### src/rtl/ahb_arb_pkg.sv
// Shared types and constants for the two-master AHB-lite arbiter.
// The address-phase struct carries up to ARB_ADDR_W address bits.
package ahb_arb_pkg;

  localparam int unsigned ARB_ADDR_W = 32;

  localparam logic [1:0] HTRANS_IDLE   = 2'b00;
  localparam logic [1:0] HTRANS_NONSEQ = 2'b10;

  typedef enum logic [1:0] {
    StIdle,
    StHeld,
    StAph,
    StDph
  } port_state_e;

  typedef enum logic [1:0] {
    OwnNone,
    OwnIm,
    OwnDm
  } owner_e;

  typedef struct packed {
    logic [ARB_ADDR_W-1:0] addr;
    logic                  write;
    logic [3:0]            prot;
  } aph_t;

  function automatic logic is_req(input logic [1:0] htrans);
    return htrans[1];
  endfunction

endpackage

### src/rtl/ahb_arb_port.sv
// Per-master front end: one-entry hold register, request FSM and the
// master-facing hready. Instantiated once per master by ahb_bus_arbiter.
module ahb_arb_port
  import ahb_arb_pkg::*;
(
  input  logic       i_clk,
  input  logic       i_rst,
  input  logic [1:0] i_htrans,
  input  aph_t       i_aph,
  input  logic       i_bus_hready,
  input  logic       i_grant,
  output logic       o_hready,
  output logic       o_held,
  output logic       o_in_aph,
  output aph_t       o_hold
);

  port_state_e r_state;
  aph_t        r_hold;

  always_ff @(posedge i_clk or posedge i_rst) begin
    if (i_rst) begin
      r_state <= StIdle;
      r_hold  <= '0;
    end else begin
      unique case (r_state)
        StIdle: begin
          // Capture is independent of the bus hready: the master sees hready_x=1 here.
          if (is_req(i_htrans)) begin
            r_hold  <= i_aph;
            r_state <= StHeld;
          end
        end
        StHeld: begin
          if (i_bus_hready && i_grant) r_state <= StAph;
        end
        StAph: begin
          if (i_bus_hready) r_state <= StDph;
        end
        StDph: begin
          if (i_bus_hready) begin
            if (is_req(i_htrans)) begin
              r_hold  <= i_aph;
              r_state <= StHeld;
            end else begin
              r_state <= StIdle;
            end
          end
        end
        default: r_state <= StIdle;
      endcase
    end
  end

  always_comb begin
    o_hready = 1'b0;
    unique case (r_state)
      StIdle:  o_hready = 1'b1;
      StDph:   o_hready = i_bus_hready;
      default: o_hready = 1'b0;
    endcase
  end

  assign o_held   = (r_state == StHeld);
  assign o_in_aph = (r_state == StAph);
  assign o_hold   = r_hold;

endmodule

### src/rtl/ahb_bus_arbiter.sv
// Two-master (IM/DM) to one-slave AHB-lite arbiter with registered address phase.
// Optional: define ARB_PERF_CNT_EN for grant/contention counters. ADDR_W must be <= 32.
module ahb_bus_arbiter
  import ahb_arb_pkg::*;
#(
  parameter int unsigned ADDR_W      = 32,
  parameter int unsigned DATA_W      = 32,
  parameter int unsigned DM_PRIORITY = 1
`ifdef ARB_PERF_CNT_EN
  ,
  parameter int unsigned CNT_W       = 32
`endif
) (
  input  logic              clk,
  input  logic              rst,
  input  logic [ADDR_W-1:0] im_haddr,
  input  logic [1:0]        im_htrans,
  input  logic              im_hwrite,
  input  logic [3:0]        im_hprot,
  input  logic [DATA_W-1:0] im_hwdata,
  output logic              im_hready,
  output logic              im_hresp,
  output logic [DATA_W-1:0] im_hrdata,
  input  logic [ADDR_W-1:0] dm_haddr,
  input  logic [1:0]        dm_htrans,
  input  logic              dm_hwrite,
  input  logic [3:0]        dm_hprot,
  input  logic [DATA_W-1:0] dm_hwdata,
  output logic              dm_hready,
  output logic              dm_hresp,
  output logic [DATA_W-1:0] dm_hrdata,
  output logic [ADDR_W-1:0] haddr,
  output logic [1:0]        htrans,
  output logic              hwrite,
  output logic [3:0]        hprot,
  output logic [DATA_W-1:0] hwdata,
  input  logic              hready,
  input  logic              hresp,
  input  logic [DATA_W-1:0] hrdata
`ifdef ARB_PERF_CNT_EN
  ,
  output logic [CNT_W-1:0]  im_grant_cnt,
  output logic [CNT_W-1:0]  dm_grant_cnt,
  output logic [CNT_W-1:0]  contention_cnt
`endif
);

  aph_t       w_im_aph, w_dm_aph, w_im_hold, w_dm_hold;
  aph_t       r_bus_aph;
  logic [1:0] r_htrans;
  owner_e     r_owner;
  logic       w_im_held, w_dm_held, w_im_in_aph, w_dm_in_aph;
  logic       w_im_grant, w_dm_grant;
  logic       w_unused_htrans;

  assign w_im_aph = '{addr: ARB_ADDR_W'(im_haddr), write: im_hwrite, prot: im_hprot};
  assign w_dm_aph = '{addr: ARB_ADDR_W'(dm_haddr), write: dm_hwrite, prot: dm_hprot};

  // SEQ vs NONSEQ is irrelevant: every launch is issued as NONSEQ.
  assign w_unused_htrans = ^{im_htrans[0], dm_htrans[0]};

  ahb_arb_port u_im_port (
    .i_clk        (clk),
    .i_rst        (rst),
    .i_htrans     (im_htrans),
    .i_aph        (w_im_aph),
    .i_bus_hready (hready),
    .i_grant      (w_im_grant),
    .o_hready     (im_hready),
    .o_held       (w_im_held),
    .o_in_aph     (w_im_in_aph),
    .o_hold       (w_im_hold)
  );

  ahb_arb_port u_dm_port (
    .i_clk        (clk),
    .i_rst        (rst),
    .i_htrans     (dm_htrans),
    .i_aph        (w_dm_aph),
    .i_bus_hready (hready),
    .i_grant      (w_dm_grant),
    .o_hready     (dm_hready),
    .o_held       (w_dm_held),
    .o_in_aph     (w_dm_in_aph),
    .o_hold       (w_dm_hold)
  );

  assign w_dm_grant = w_dm_held && (!w_im_held || (DM_PRIORITY != 0));
  assign w_im_grant = w_im_held && (!w_dm_held || (DM_PRIORITY == 0));

  always_ff @(posedge clk or posedge rst) begin
    if (rst) begin
      r_bus_aph <= '0;
      r_htrans  <= HTRANS_IDLE;
      r_owner   <= OwnNone;
    end else if (hready) begin
      if (w_dm_grant) begin
        r_bus_aph <= w_dm_hold;
        r_htrans  <= HTRANS_NONSEQ;
      end else if (w_im_grant) begin
        r_bus_aph <= w_im_hold;
        r_htrans  <= HTRANS_NONSEQ;
      end else begin
        r_htrans  <= HTRANS_IDLE;
      end
      r_owner <= w_im_in_aph ? OwnIm : (w_dm_in_aph ? OwnDm : OwnNone);
    end
  end

  assign haddr  = r_bus_aph.addr[ADDR_W-1:0];
  assign htrans = r_htrans;
  assign hwrite = r_bus_aph.write;
  assign hprot  = r_bus_aph.prot;

  always_comb begin
    hwdata   = '0;
    im_hresp = 1'b0;
    dm_hresp = 1'b0;
    unique case (r_owner)
      OwnIm: begin
        hwdata   = im_hwdata;
        im_hresp = hresp;
      end
      OwnDm: begin
        hwdata   = dm_hwdata;
        dm_hresp = hresp;
      end
      default: hwdata = '0;
    endcase
  end

  assign im_hrdata = hrdata;
  assign dm_hrdata = hrdata;

`ifdef ARB_PERF_CNT_EN
  logic [CNT_W-1:0] r_im_grant_cnt, r_dm_grant_cnt, r_contention_cnt;

  always_ff @(posedge clk or posedge rst) begin
    if (rst) begin
      r_im_grant_cnt   <= '0;
      r_dm_grant_cnt   <= '0;
      r_contention_cnt <= '0;
    end else begin
      if (hready && w_im_grant) r_im_grant_cnt <= r_im_grant_cnt + CNT_W'(1);
      if (hready && w_dm_grant) r_dm_grant_cnt <= r_dm_grant_cnt + CNT_W'(1);
      if (w_im_held && w_dm_held) r_contention_cnt <= r_contention_cnt + CNT_W'(1);
    end
  end

  assign im_grant_cnt   = r_im_grant_cnt;
  assign dm_grant_cnt   = r_dm_grant_cnt;
  assign contention_cnt = r_contention_cnt;
`endif

endmodule

### config.mk
export PLATFORM = asap7
export DESIGN_NAME = ahb_bus_arbiter
export DESIGN_NICKNAME = d
export VERILOG_FILES = /design/src/rtl/ahb_arb_pkg.sv /design/src/rtl/ahb_arb_port.sv /design/src/rtl/ahb_bus_arbiter.sv
export SDC_FILE = /design/constraint.sdc
export NUM_CORES = 1
export LEC_CHECK = 0
export ABC_AREA = 1
export BUFFER_PORTS_ARGS = -buffer_cell BUFx2_ASAP7_75t_R
export CORE_MARGIN = 1
export CORE_UTILIZATION = 53
export CORNER = TC
export CTS_CLUSTER_DIAMETER = 30
export DETAILED_ROUTE_END_ITERATION = 6
export MAX_ROUTING_LAYER = M5
export PLACE_DENSITY = 0.89
export SLEW_MARGIN = 20
export SYNTH_ARGS = -nofsm -noshare
export SYNTH_HDL_FRONTEND = slang
export SYNTH_HIERARCHICAL = 1
export SYNTH_MINIMUM_KEEP_SIZE = 0
export SYNTH_SLANG_ARGS = --single-unit
export TNS_END_PERCENT = 1
### constraint.sdc
# times in ps, capacitances in fF
create_clock -name clk -period 310 [get_ports clk]
set_input_delay 31 -clock clk [delete_from_list [all_inputs] [get_ports clk]]
set_output_delay 31 -clock clk [all_outputs]
set_load 1 [all_outputs]
### asap7_excerpts/config.mk
# Excerpt of asap7/config.mk
# A value set with ?= is a default, which the design's own settings replace.
export DONT_USE_CELLS          = *x1p*_ASAP7* *xp*_ASAP7*
export DONT_USE_CELLS          += SDF* ICG*
export PLACE_DENSITY ?= 0.60
export MIN_ROUTING_LAYER       ?= M2
export MIN_CLK_ROUTING_LAYER   ?= M4
export MAX_ROUTING_LAYER       ?= M7
### asap7_excerpts/tech.lef
# Excerpt of asap7/lef/asap7_tech_1x_201209.lef
LAYER M2
  TYPE ROUTING ;
  DIRECTION HORIZONTAL ;
  WIDTH 0.018 ;
  PITCH 0.045 0.036 ;
END M2
LAYER M3
  TYPE ROUTING ;
  DIRECTION VERTICAL ;
  PITCH 0.036 ;
  WIDTH 0.018 ;
END M3
LAYER M4
  TYPE ROUTING ;
  DIRECTION HORIZONTAL ;
  PITCH 0.048 ;
  WIDTH 0.024 ;
END M4
LAYER M5
  TYPE ROUTING ;
  DIRECTION VERTICAL ;
  PITCH 0.048 ;
  WIDTH 0.024 ;
END M5
LAYER M6
  TYPE ROUTING ;
  DIRECTION HORIZONTAL ;
  PITCH 0.064 ;
  WIDTH 0.032 ;
END M6
LAYER M7
  TYPE ROUTING ;
  DIRECTION VERTICAL ;
  PITCH 0.064 ;
  WIDTH 0.032 ;
  TYPE ROUTING ;
  DIRECTION VERTICAL ;
END M7
# Excerpt of asap7/lef/asap7sc7p5t_28_R_1x_220121a.lef
SITE asap7sc7p5t
  CLASS CORE ;
  SIZE 0.054 BY 0.270 ;
END asap7sc7p5t
### asap7_excerpts/setRC.tcl
# Excerpt of asap7/setRC.tcl
# kohm/um and fF/um, for estimates until the routed wires are extracted.
set_layer_rc -layer M2 -resistance 4.62311E-02 -capacitance 1.84542E-01
set_layer_rc -layer M3 -resistance 3.63251E-02 -capacitance 1.53955E-01
set_layer_rc -layer M4 -resistance 2.03083E-02 -capacitance 1.89434E-01
set_layer_rc -layer M5 -resistance 1.93005E-02 -capacitance 1.71593E-01
set_layer_rc -layer M6 -resistance 1.18619E-02 -capacitance 1.76146E-01
set_layer_rc -layer M7 -resistance 1.25311E-02 -capacitance 1.47030E-01
set_wire_rc -signal -resistance 3.23151E-02 -capacitance 1.73323E-01
set_wire_rc -clock -resistance 5.13971E-02 -capacitance 1.44549E-01
### asap7_excerpts/cells.lib
/* An excerpt, not the whole library; the values are those that the flow read. Cells: for some kinds
   of gate, the type with the most instances after synthesis. Some cells of the worst setup path
   after layout are included. Delay tables are given for some arcs of that path. All files have the
   units and conditions of the first. Other cells, attributes and tables are omitted. */
/* asap7/lib/NLDM/asap7sc7p5t_INVBUF_RVT_TT_nldm_220122.lib.gz */
library (asap7sc7p5t_INVBUF_RVT_TT_nldm_211120) {
  delay_model : table_lookup;
  capacitive_load_unit (1,ff);
  leakage_power_unit : "1pW";
  time_unit : "1ps";
  voltage_unit : "1V";
  nom_temperature : 25;
  nom_voltage : 0.7;
  operating_conditions (PVT_0P7V_25C) {
    process : 1;
    temperature : 25;
    voltage : 0.7;
  }
  lu_table_template (delay_template_7x7_x1) {
    variable_1 : input_net_transition;
    variable_2 : total_output_net_capacitance;
  }
  cell (BUFx6f_ASAP7_75t_R) {
    area : 0.1458;
    pin (Y) {
      direction : output;
      function : "A";
      timing () {
        related_pin : "A";
        timing_sense : positive_unate;
        timing_type : combinational;
        cell_rise (delay_template_7x7_x1) {
          index_1 ("5, 10, 20, 40, 80, 160, 320");
          index_2 ("2.88, 5.76, 11.52, 23.04, 46.08, 92.16, 184.32");
          values ( \
            "14.6889, 17.1104, 21.3629, 29.3102, 44.8283, 75.684, 137.297", \
            "16.4199, 18.8364, 23.095, 31.0416, 46.5694, 77.4367, 139.047", \
            "19.7255, 22.1322, 26.3731, 34.3126, 49.7557, 80.5637, 142.182", \
            "24.7103, 27.1907, 31.4782, 39.4574, 54.9336, 85.8037, 147.427", \
            "31.5073, 34.1041, 38.4662, 46.4557, 61.9693, 92.7839, 154.335", \
            "40.4254, 43.3018, 47.886, 55.9021, 71.342, 102.21, 164.215", \
            "51.7087, 55.0676, 60.1395, 68.4044, 83.7605, 114.497, 176.085" \
          );
        }
      }
    }
    pin (A) {
      direction : input;
      capacitance : 1.20287;
    }
  }
  cell (INVx1_ASAP7_75t_R) {
    area : 0.04374;
    leakage_power () {
      value : 51.1588;
    }
    pin (Y) {
      direction : output;
      function : "!A";
    }
    pin (A) {
      direction : input;
      capacitance : 0.619928;
    }
  }
}
/* asap7/lib/NLDM/asap7sc7p5t_OA_RVT_TT_nldm_211120.lib.gz */
library (asap7sc7p5t_OA_RVT_TT_nldm_211120) {
  cell (OAI21x1_ASAP7_75t_R) {
    area : 0.11664;
    leakage_power () {
      value : 140.085;
    }
    pin (Y) {
      direction : output;
      function : "(!A1 * !A2) + (!B)";
    }
    pin (A1) {
      direction : input;
      capacitance : 1.1124;
    }
    pin (A2) {
      direction : input;
      capacitance : 0.952497;
    }
    pin (B) {
      direction : input;
      capacitance : 1.25069;
    }
  }
}
/* asap7/lib/NLDM/asap7sc7p5t_SEQ_RVT_TT_nldm_220123.lib */
library (asap7sc7p5t_SEQ_RVT_TT_nldm_220123) {
  lu_table_template (delay_template_7x7) {
    variable_1 : input_net_transition;
    variable_2 : total_output_net_capacitance;
  }
  cell (DFFASRHQNx1_ASAP7_75t_R) {
    area : 0.37908;
    leakage_power () {
      value : 288.555;
    }
    pin (QN) {
      direction : output;
      function : "IQN";
      timing () {
        related_pin : "CLK";
        timing_sense : non_unate;
        timing_type : rising_edge;
        cell_rise (delay_template_7x7) {
          index_1 ("5, 10, 20, 40, 80, 160, 320");
          index_2 ("0.72, 1.44, 2.88, 5.76, 11.52, 23.04, 46.08");
          values ( \
            "51.286, 56.4726, 65.0016, 79.1087, 103.387, 149.391, 240.437", \
            "53.0107, 58.1956, 66.7304, 80.8384, 105.117, 151.12, 242.151", \
            "56.3661, 61.5683, 70.0939, 84.197, 108.496, 154.343, 245.679", \
            "61.9452, 67.1315, 75.668, 89.7751, 114.05, 160.054, 251.087", \
            "69.8395, 75.034, 83.5705, 97.6775, 121.97, 167.944, 259.157", \
            "80.5917, 85.7686, 94.3048, 108.414, 132.658, 178.637, 269.669", \
            "94.6007, 99.7828, 108.309, 122.414, 146.703, 192.672, 283.54" \
          );
        }
      }
    }
    pin (CLK) {
      direction : input;
      capacitance : 0.462899;
    }
    pin (D) {
      direction : input;
      capacitance : 0.561679;
    }
    pin (RESETN) {
      direction : input;
      capacitance : 0.73979;
    }
    pin (SETN) {
      direction : input;
      capacitance : 1.07945;
    }
    ff (IQN,IQNN) {
      clear : "!SETN";
      clocked_on : "CLK";
      next_state : "!D";
      preset : "!RESETN";
    }
  }
}
/* asap7/lib/NLDM/asap7sc7p5t_SIMPLE_RVT_TT_nldm_211120.lib.gz */
library (asap7sc7p5t_SIMPLE_RVT_TT_nldm_211120) {
  cell (NAND2x1_ASAP7_75t_R) {
    area : 0.08748;
    leakage_power () {
      value : 91.2355;
    }
    pin (Y) {
      direction : output;
      function : "(!A) + (!B)";
    }
    pin (A) {
      direction : input;
      capacitance : 0.990183;
    }
    pin (B) {
      direction : input;
      capacitance : 0.990331;
    }
  }
}
# After elaboration in Yosys (flattened, before gate mapping)
# Index checks and enable logic that the tools add are counted.
[totals] n_memories=0 ram_bits=0 romBits=0 latchBits=0 in_bits=178 wordCells=71 regBits=119
[classes] n_bitwise=0 magnitude_cmp=0 n_mux=28 reduce_logical=14 div=0 n_addsub=0 shifts=0 multipliers=0 n_eq_ne=16
[ops] op="$mux 37" count=6
[ops] op="$pmux 37 s2" count=2
[ops] op="$pmux 32 s2" count=1
[ops] op="$mux 2" count=11
[ops] op="$pmux 2 s4" count=2
[ops] op="$ne 2x2->1 const B" count=7
[ops] op="$eq 2x2->1 const B" count=5
[ops] op="$reduce_and 4->1" count=2
[ops] op="$eq 2x1->1 const B" count=3
[ops] op="$reduce_and 2->1" count=3
[ops] op="$reduce_bool 2->1" count=3
[ops] op="$logic_not 2->1" count=2
[ops] op="$mux 1" count=4
[ops] op="$pmux 1 s2" count=2
[ops] op="$logic_and 1x1->1" count=3
[ops] op="$ne 2x1->1 const B" count=1
[ops] op="$logic_not 1->1" count=1

# Longest topological paths before layout
[depth] word_depth=6 ltp_mapped=12 mapped_depth_nobuf=8

# Modules after synthesis
# Netlist, hierarchy kept.
[modules_own_cells] module="ahb_arb_port" cells_per_inst=231 area_each_um2=35.867 n_inst=2
[modules_own_cells] module="ahb_bus_arbiter" cells_per_inst=544 area_each_um2=55.710 n_inst=1

# Worst setup path after synthesis
# Ideal clock, no wire load.
[synth_timing] kind="register to register" start="register u_dm_port.r_state[1]" end="register u_im_port.r_state[0]" t_arrival_ps=270.9 synth_period_minus_slack_ps=294.0 path_stages_with_launch=13 path_slack_ps=16.0 path_cell_list="DFFASRHQNx1 -> BUFx6f -> INVx1 -> NOR2x1 -> BUFx6f -> INVx3 -> BUFx12f -> BUFx12f -> AND2x2 -> INVx1 -> AND3x1 -> AOI21x1 -> OAI21x1"
[synth_between] elab_chain_cells=6
[synth_rtl] element="start, declared" line="ahb_arb_port.sv:18" text="port_state_e r_state;"
[synth_rtl] element="start signal, assigned" line="ahb_arb_port.sv:23" text="r_state <= StIdle;"
[synth_rtl] element="start signal, assigned" line="ahb_arb_port.sv:31" text="r_state <= StHeld;"
[synth_rtl] element="start signal, assigned" line="ahb_arb_port.sv:35" text="if (i_bus_hready && i_grant) r_state <= StAph;"
[synth_rtl] element="$eq 2x1->1" line="ahb_arb_port.sv:64" text="assign o_held = (r_state == StHeld);"
[synth_rtl] element="named net w_dm_grant" line="ahb_bus_arbiter.sv:53" text="logic w_im_grant, w_dm_grant;"
[synth_rtl] element="$logic_not 1->1" line="ahb_bus_arbiter.sv:89" text="assign w_im_grant = w_im_held && (!w_dm_held || (DM_PRIORITY == 0));"
[synth_rtl] element="$logic_and 1x1->1" line="ahb_bus_arbiter.sv:89"
[synth_rtl] element="named net w_im_grant" line="ahb_bus_arbiter.sv:53"
[synth_rtl] element="$logic_and 1x1->1" line="ahb_arb_port.sv:35"
[synth_rtl] element="$ne 2x1->1 (no source line)"
[synth_rtl] element="$reduce_and 4->1 (no source line)"
[synth_rtl] element="end signal, assigned" line="ahb_arb_port.sv:35"
[synth_rtl] element="end signal, assigned" line="ahb_arb_port.sv:38" text="if (i_bus_hready) r_state <= StDph;"
[synth_rtl] element="end signal, assigned" line="ahb_arb_port.sv:44" text="r_state <= StHeld;"
[synth_rtl] element="end, declared" line="ahb_arb_port.sv:18"
# The timed path passes the listed nets, and every way through them passes these cells.
# A chain may end at the register's enable or synchronous reset.

# Final worst setup path
[layout_timing] start="register r_owner[1]" end="output hwdata[11]"
[layout_between] elab_chain_cells=2
[layout_rtl] element="start, declared" line="ahb_bus_arbiter.sv:51" text="owner_e r_owner;"
[layout_rtl] element="start signal, assigned" line="ahb_bus_arbiter.sv:95" text="r_owner <= OwnNone;"
[layout_rtl] element="start signal, assigned" line="ahb_bus_arbiter.sv:106" text="r_owner <= w_im_in_aph ? OwnIm : (w_dm_in_aph ? OwnDm : OwnNone);"
[layout_rtl] element="$eq 2x2->1 or $eq 2x1->1 (tied branches)" line="ahb_bus_arbiter.sv:119" text="unique case (r_owner)"
[layout_rtl] element="$pmux 32 s2 *" line="ahb_bus_arbiter.sv:119"
[layout_rtl] element="end, declared" line="ahb_bus_arbiter.sv:36" text="output logic [DATA_W-1:0] hwdata,"
# Every way passes the cells marked *; elsewhere a longest branch is shown, timed or not.

# Use of the excerpt's cells after synthesis
[synth_cells_by_type] cell_type="INVx1" count=267 area_um2=11.679
[synth_cells_by_type] cell_type="OAI21x1" count=158 area_um2=18.429
[synth_cells_by_type] cell_type="NAND2x1" count=146 area_um2=12.772
[synth_cells_by_type] cell_type="DFFASRHQNx1" count=118 area_um2=44.731
[synth_cells_by_type] cell_type="BUFx6f" count=23 area_um2=3.353
[synth_cells_by_type] cell_type="other types (22)" count=294 area_um2=36.479
[synth_cells_by_type] cell_type="total" count=1006 area_um2=127.444

# Worst setup path after layout, arc by arc
# With extracted wires. A load is pins plus wire; the timer also models wire resistance, so a delay can differ from the table's value at that load.
[layout_launch] kind="register to output" launch_clk_at_ps=82.4
[layout_arcs] cell_type="DFFASRHQNx1" pins="CLK -> QN" edge_in_out="rise -> rise" input_wire_delay_ps=0.0 in_slew_ps=14.1 output_load_fF=4.50 arc_delay_ps=75.6
[layout_arcs] cell_type="INVx2" pins="A -> Y" edge_in_out="rise -> fall" input_wire_delay_ps=0.9 in_slew_ps=55.4 output_load_fF=2.63 arc_delay_ps=18.4
[layout_arcs] cell_type="NAND2x2" pins="A -> Y" edge_in_out="fall -> rise" input_wire_delay_ps=0.2 in_slew_ps=21.3 output_load_fF=4.04 arc_delay_ps=21.4
[layout_arcs] cell_type="BUFx6f" pins="A -> Y" edge_in_out="rise -> rise" input_wire_delay_ps=0.2 in_slew_ps=26.2 output_load_fF=19.20 arc_delay_ps=31.7
[layout_arcs] cell_type="OAI22x1" pins="A1 -> Y" edge_in_out="rise -> fall" input_wire_delay_ps=3.8 in_slew_ps=37.0 output_load_fF=0.60 arc_delay_ps=17.0
[layout_arcs] cell_type="BUFx2" pins="A -> Y" edge_in_out="fall -> fall" input_wire_delay_ps=0.0 in_slew_ps=17.9 output_load_fF=1.39 arc_delay_ps=22.9
[layout_capture] t_arrival_ps=274.7 required_time_ps=279.0 path_slack_ps=4.3

==> out/summary.txt <==
Arrival time worst endpoint: 275 ps
Final sum of negative setup slack: 0 ps
Fillcell total: 1031
DRT antenna net count: 0
Count of port buffers added during placement: 217
Max H-tree Level: 4
Worst hold stages: 3
Register clock-pin slew on the reported worst setup and hold paths: 14 ps
Fmax: 3.27 GHz
Worst Reg-to-Reg Cells: 7
Result of the run: finished, final reports clean
Starting utilization of the core area: 53.6%
Area occupied by multi-input gates: 58.0 um^2
CTS Root Buffer Type: BUFx4
Number of hold violations in the final report: 0
Min cycle time layout: 306 ps
Insertion delay of the later-clocked pin in the worst-skew pair: 85 ps
Routed via count: 9757
# nets final: 1604
Yosys synthesis warning count: 34
Setup clock skew after layout: 6.58 ps
First-pass DRT Iterations: 4
Die Span Y: 17.5 um
Combined area of all synthesized cells: 127 um^2
Standard-cell row count: 57
Total length of routed M4 wires: 408 um
Count of maximum capacitance violations: 0
Die area: 306 um^2
P_leak: 107 nW
Clock buffers created by TritonCTS: 17
Data required time of the critical path: 279 ps
Critical-path maximum fanout: 16
Area taken by flip-flops and latches: 44.7 um^2
DP Wirelength: 1980 um
Amount of wire on M3 after detailed routing: 1630 um
Pin count of the biggest net entering global routing: 41
Post-synthesis instance total: 1006
Mapped Avg Cell Area: 0.127 um^2
Area of the core: 238 um^2
Wire per inst: 1.99 um
Vias in the first global route: 9332
Top-level port count: 317
Class of the worst hold path: in -> reg
Post-Route WL: 3080 um
Share of layout cells above drive strength 1: 35.3%
Layout-stage area growth over the synthesis result: 26.2%
M2 Routed Length: 936 um
Antenna diode count: 0
Detailed Route Iter0 Violations: 163
Chip Width: 17.5 um
Pwr dens: 22000 nW/um^2
Total number of clock tree sinks: 118
Number of distinct library cell variants in the gate-level netlist after synthesis: 27
Placed Area: 142 um^2
Maximum count of clock buffers along a single path: 2
Final slew viol count: 0
Aggregate global routing overflow: 0
Final period util: 98.6%
Unrepaired setup endpoints after global routing: yes
Slew margin rel.: 34.3%
Post-route standard cell area excluding fillers: 161 um^2
Crit path capture type: primary output
Endpoints failing setup: 0
Critical path launch point type: register
Remaining design rule violation count: 0
GRT Resource Usage Total: 15.7%
Largest voltage drop on the vdd net: 0.0100 V
FF+latch count, synth: 118
Wire length of the first global-routing pass: 4700 um
Transition time of the tightest slew-check pin: 210 ps
Via density: 6.28
Final Wtd Congestion: 0.592
TritonCTS clock tree: done
Share of synthesized area occupied by flip-flops and latches: 35.1%
Critical Setup Path Class: reg -> out
## where the power goes
group | total [mW] | internal, mW | switching [mW]
combinational | 2.20 | 0.793 | 1.41
sequential | 0.822 | 0.750 | 0.0724
clock | 0.513 | 0.309 | 0.204
## through the flow
stage | power, mW | setup slack (ps) | hold WS [ps] | util, % | instances
3_3_place_gp | 2.82 | 41.9 | 58.3 | 59.9 | 1353
5_1_grt | 3.65 | -5.85 | 0.458 | 67.7 | 1553
2_1_floorplan | 2.71 | 16.0 | 39.0 | - | 1121
4_1_cts | 3.45 | -7.39 | 1.33 | 67.1 | 1542
3_5_place_dp | 2.86 | 40.2 | 58.7 | 59.9 | 1353
6_report | 3.53 | 4.27 | 3.33 | 67.7 | 1553
## synthesized netlist by cell type
cell type	instances	area share, %
AND2x2	1	0.069
AND3x1	4	0.27
AO21x1	4	0.27
AOI21x1	2	0.18
BUFx12f	7	1.4
BUFx2	75	4.3
BUFx3	14	0.96
BUFx4	2	0.16
BUFx4f	1	0.092
BUFx5	3	0.27
BUFx6f	23	2.6
DFFASRHQNx1	118	35
INVx1	267	9.2
INVx2	2	0.092
INVx3	4	0.23
NAND2x1	146	10
NAND2x2	46	5.3
NAND3x1	76	9.6
NOR2x1	6	0.41
NOR2x2	3	0.34
OA21x2	3	0.24
OAI21x1	158	14
OAI22x1	33	3.8
TIEHIx1	3	0.10
TIELOx1	1	0.034
XNOR2x1	2	0.27
XOR2x1	2	0.27
## placed cells by master, fill, tap and decap left out, types with 4 or more instances in the layout
cell type    count
NAND3x1         76
BUFx3           20
INVx2            7
AO21x1           4
OAI21x1        158
BUFx10          24
BUFx2          368
NOR2x1           6
BUFx6f          19
NAND2x1        145
TIEHIx1        118
NAND2x2         47
OAI22x1         33
AND3x1           4
DFFASRHQNx1    118
INVx1          262
INVx3            6
## routing by layer
layer	GRT usage, %	vias up	part of all wire [%]
M1	-	3653	-
M2	24.2	5158	30
M3	27.4	761	53
M4	3.95	185	13
M5	2.84	0	3.3
M6	-	0	0
M7	-	-	0
## area by class of cell
class | instances | area share (%)
Clock buffer | 24 | 2.80
Clock inverter | 8 | 0.453
Multi-Input combinational cell | 486 | 36.0
Sequential cell | 118 | 27.8
Tie cell | 119 | 3.24
Inverter | 273 | 7.56
Timing Repair Buffer | 411 | 20.0
Tap cell | 114 | 2.07
## critical path, cell delays in order, from the launching register on
cell	delay, ps
DFFASRHQNx1	76
INVx2	18
NAND2x2	21
BUFx6f	32
OAI22x1	17
BUFx2	23
## final timing paths
kind                                             startpoint                          endpoint  slack (ps)
setup / recovery                     r_owner[1]$_DFFE_PP0P_                        hwdata[11]           4
hold / removal                                       hready            r_owner[1]$_DFFE_PP0P_           3
setup reg to reg           u_dm_port/r_state[1]$_DFFE_PP0P_   u_dm_port/o_hold[3]$_DFFE_PP0P_          28
hold reg to reg                       htrans[1]$_DFFE_PP0P_             htrans[1]$_DFFE_PP0P_          64
max in group asynchronous                               rst  u_im_port/o_hold[30]$_DFFE_PP0P_         242
min in group asynchronous                               rst  u_im_port/o_hold[18]$_DFFE_PP0P_          15
## cells by family (layout without fill, tap and decap cells)
kind of cell / Yosys count / after routing / share of synthesized area [%]
buffers and inverters: 398 / 716 / 19.3
xor gates and xnor gates: 4 / 4 / 0.549
other: 4 / 119 / 0.137
and+or+nand+nor: 282 / 282 / 25.9
DFF: 118 / 118 / 35.1
AOI/OAI and AO/OA: 200 / 200 / 18.9
## registers in the layout (all words and copies together) (netlist names)
register,count
u_dm_port/o_hold,37
u_im_port/o_hold,37
haddr,32
hprot,4
r_owner,2
u_dm_port/r_state,2
u_im_port/r_state,2
htrans,1
hwrite,1
## repair_timing
action                                  in CTS  in global routing
setup buffers                                5                  8
pin swaps                                    0                  3
gates resized for setup                      9                 13
hold endpoints to repair                   136                  0
cloned                                       1                  3
endpoints found under the setup margin      34                 33
hold buffers                               151                  0
Note: power is estimated with default switching activity, not from simulation.
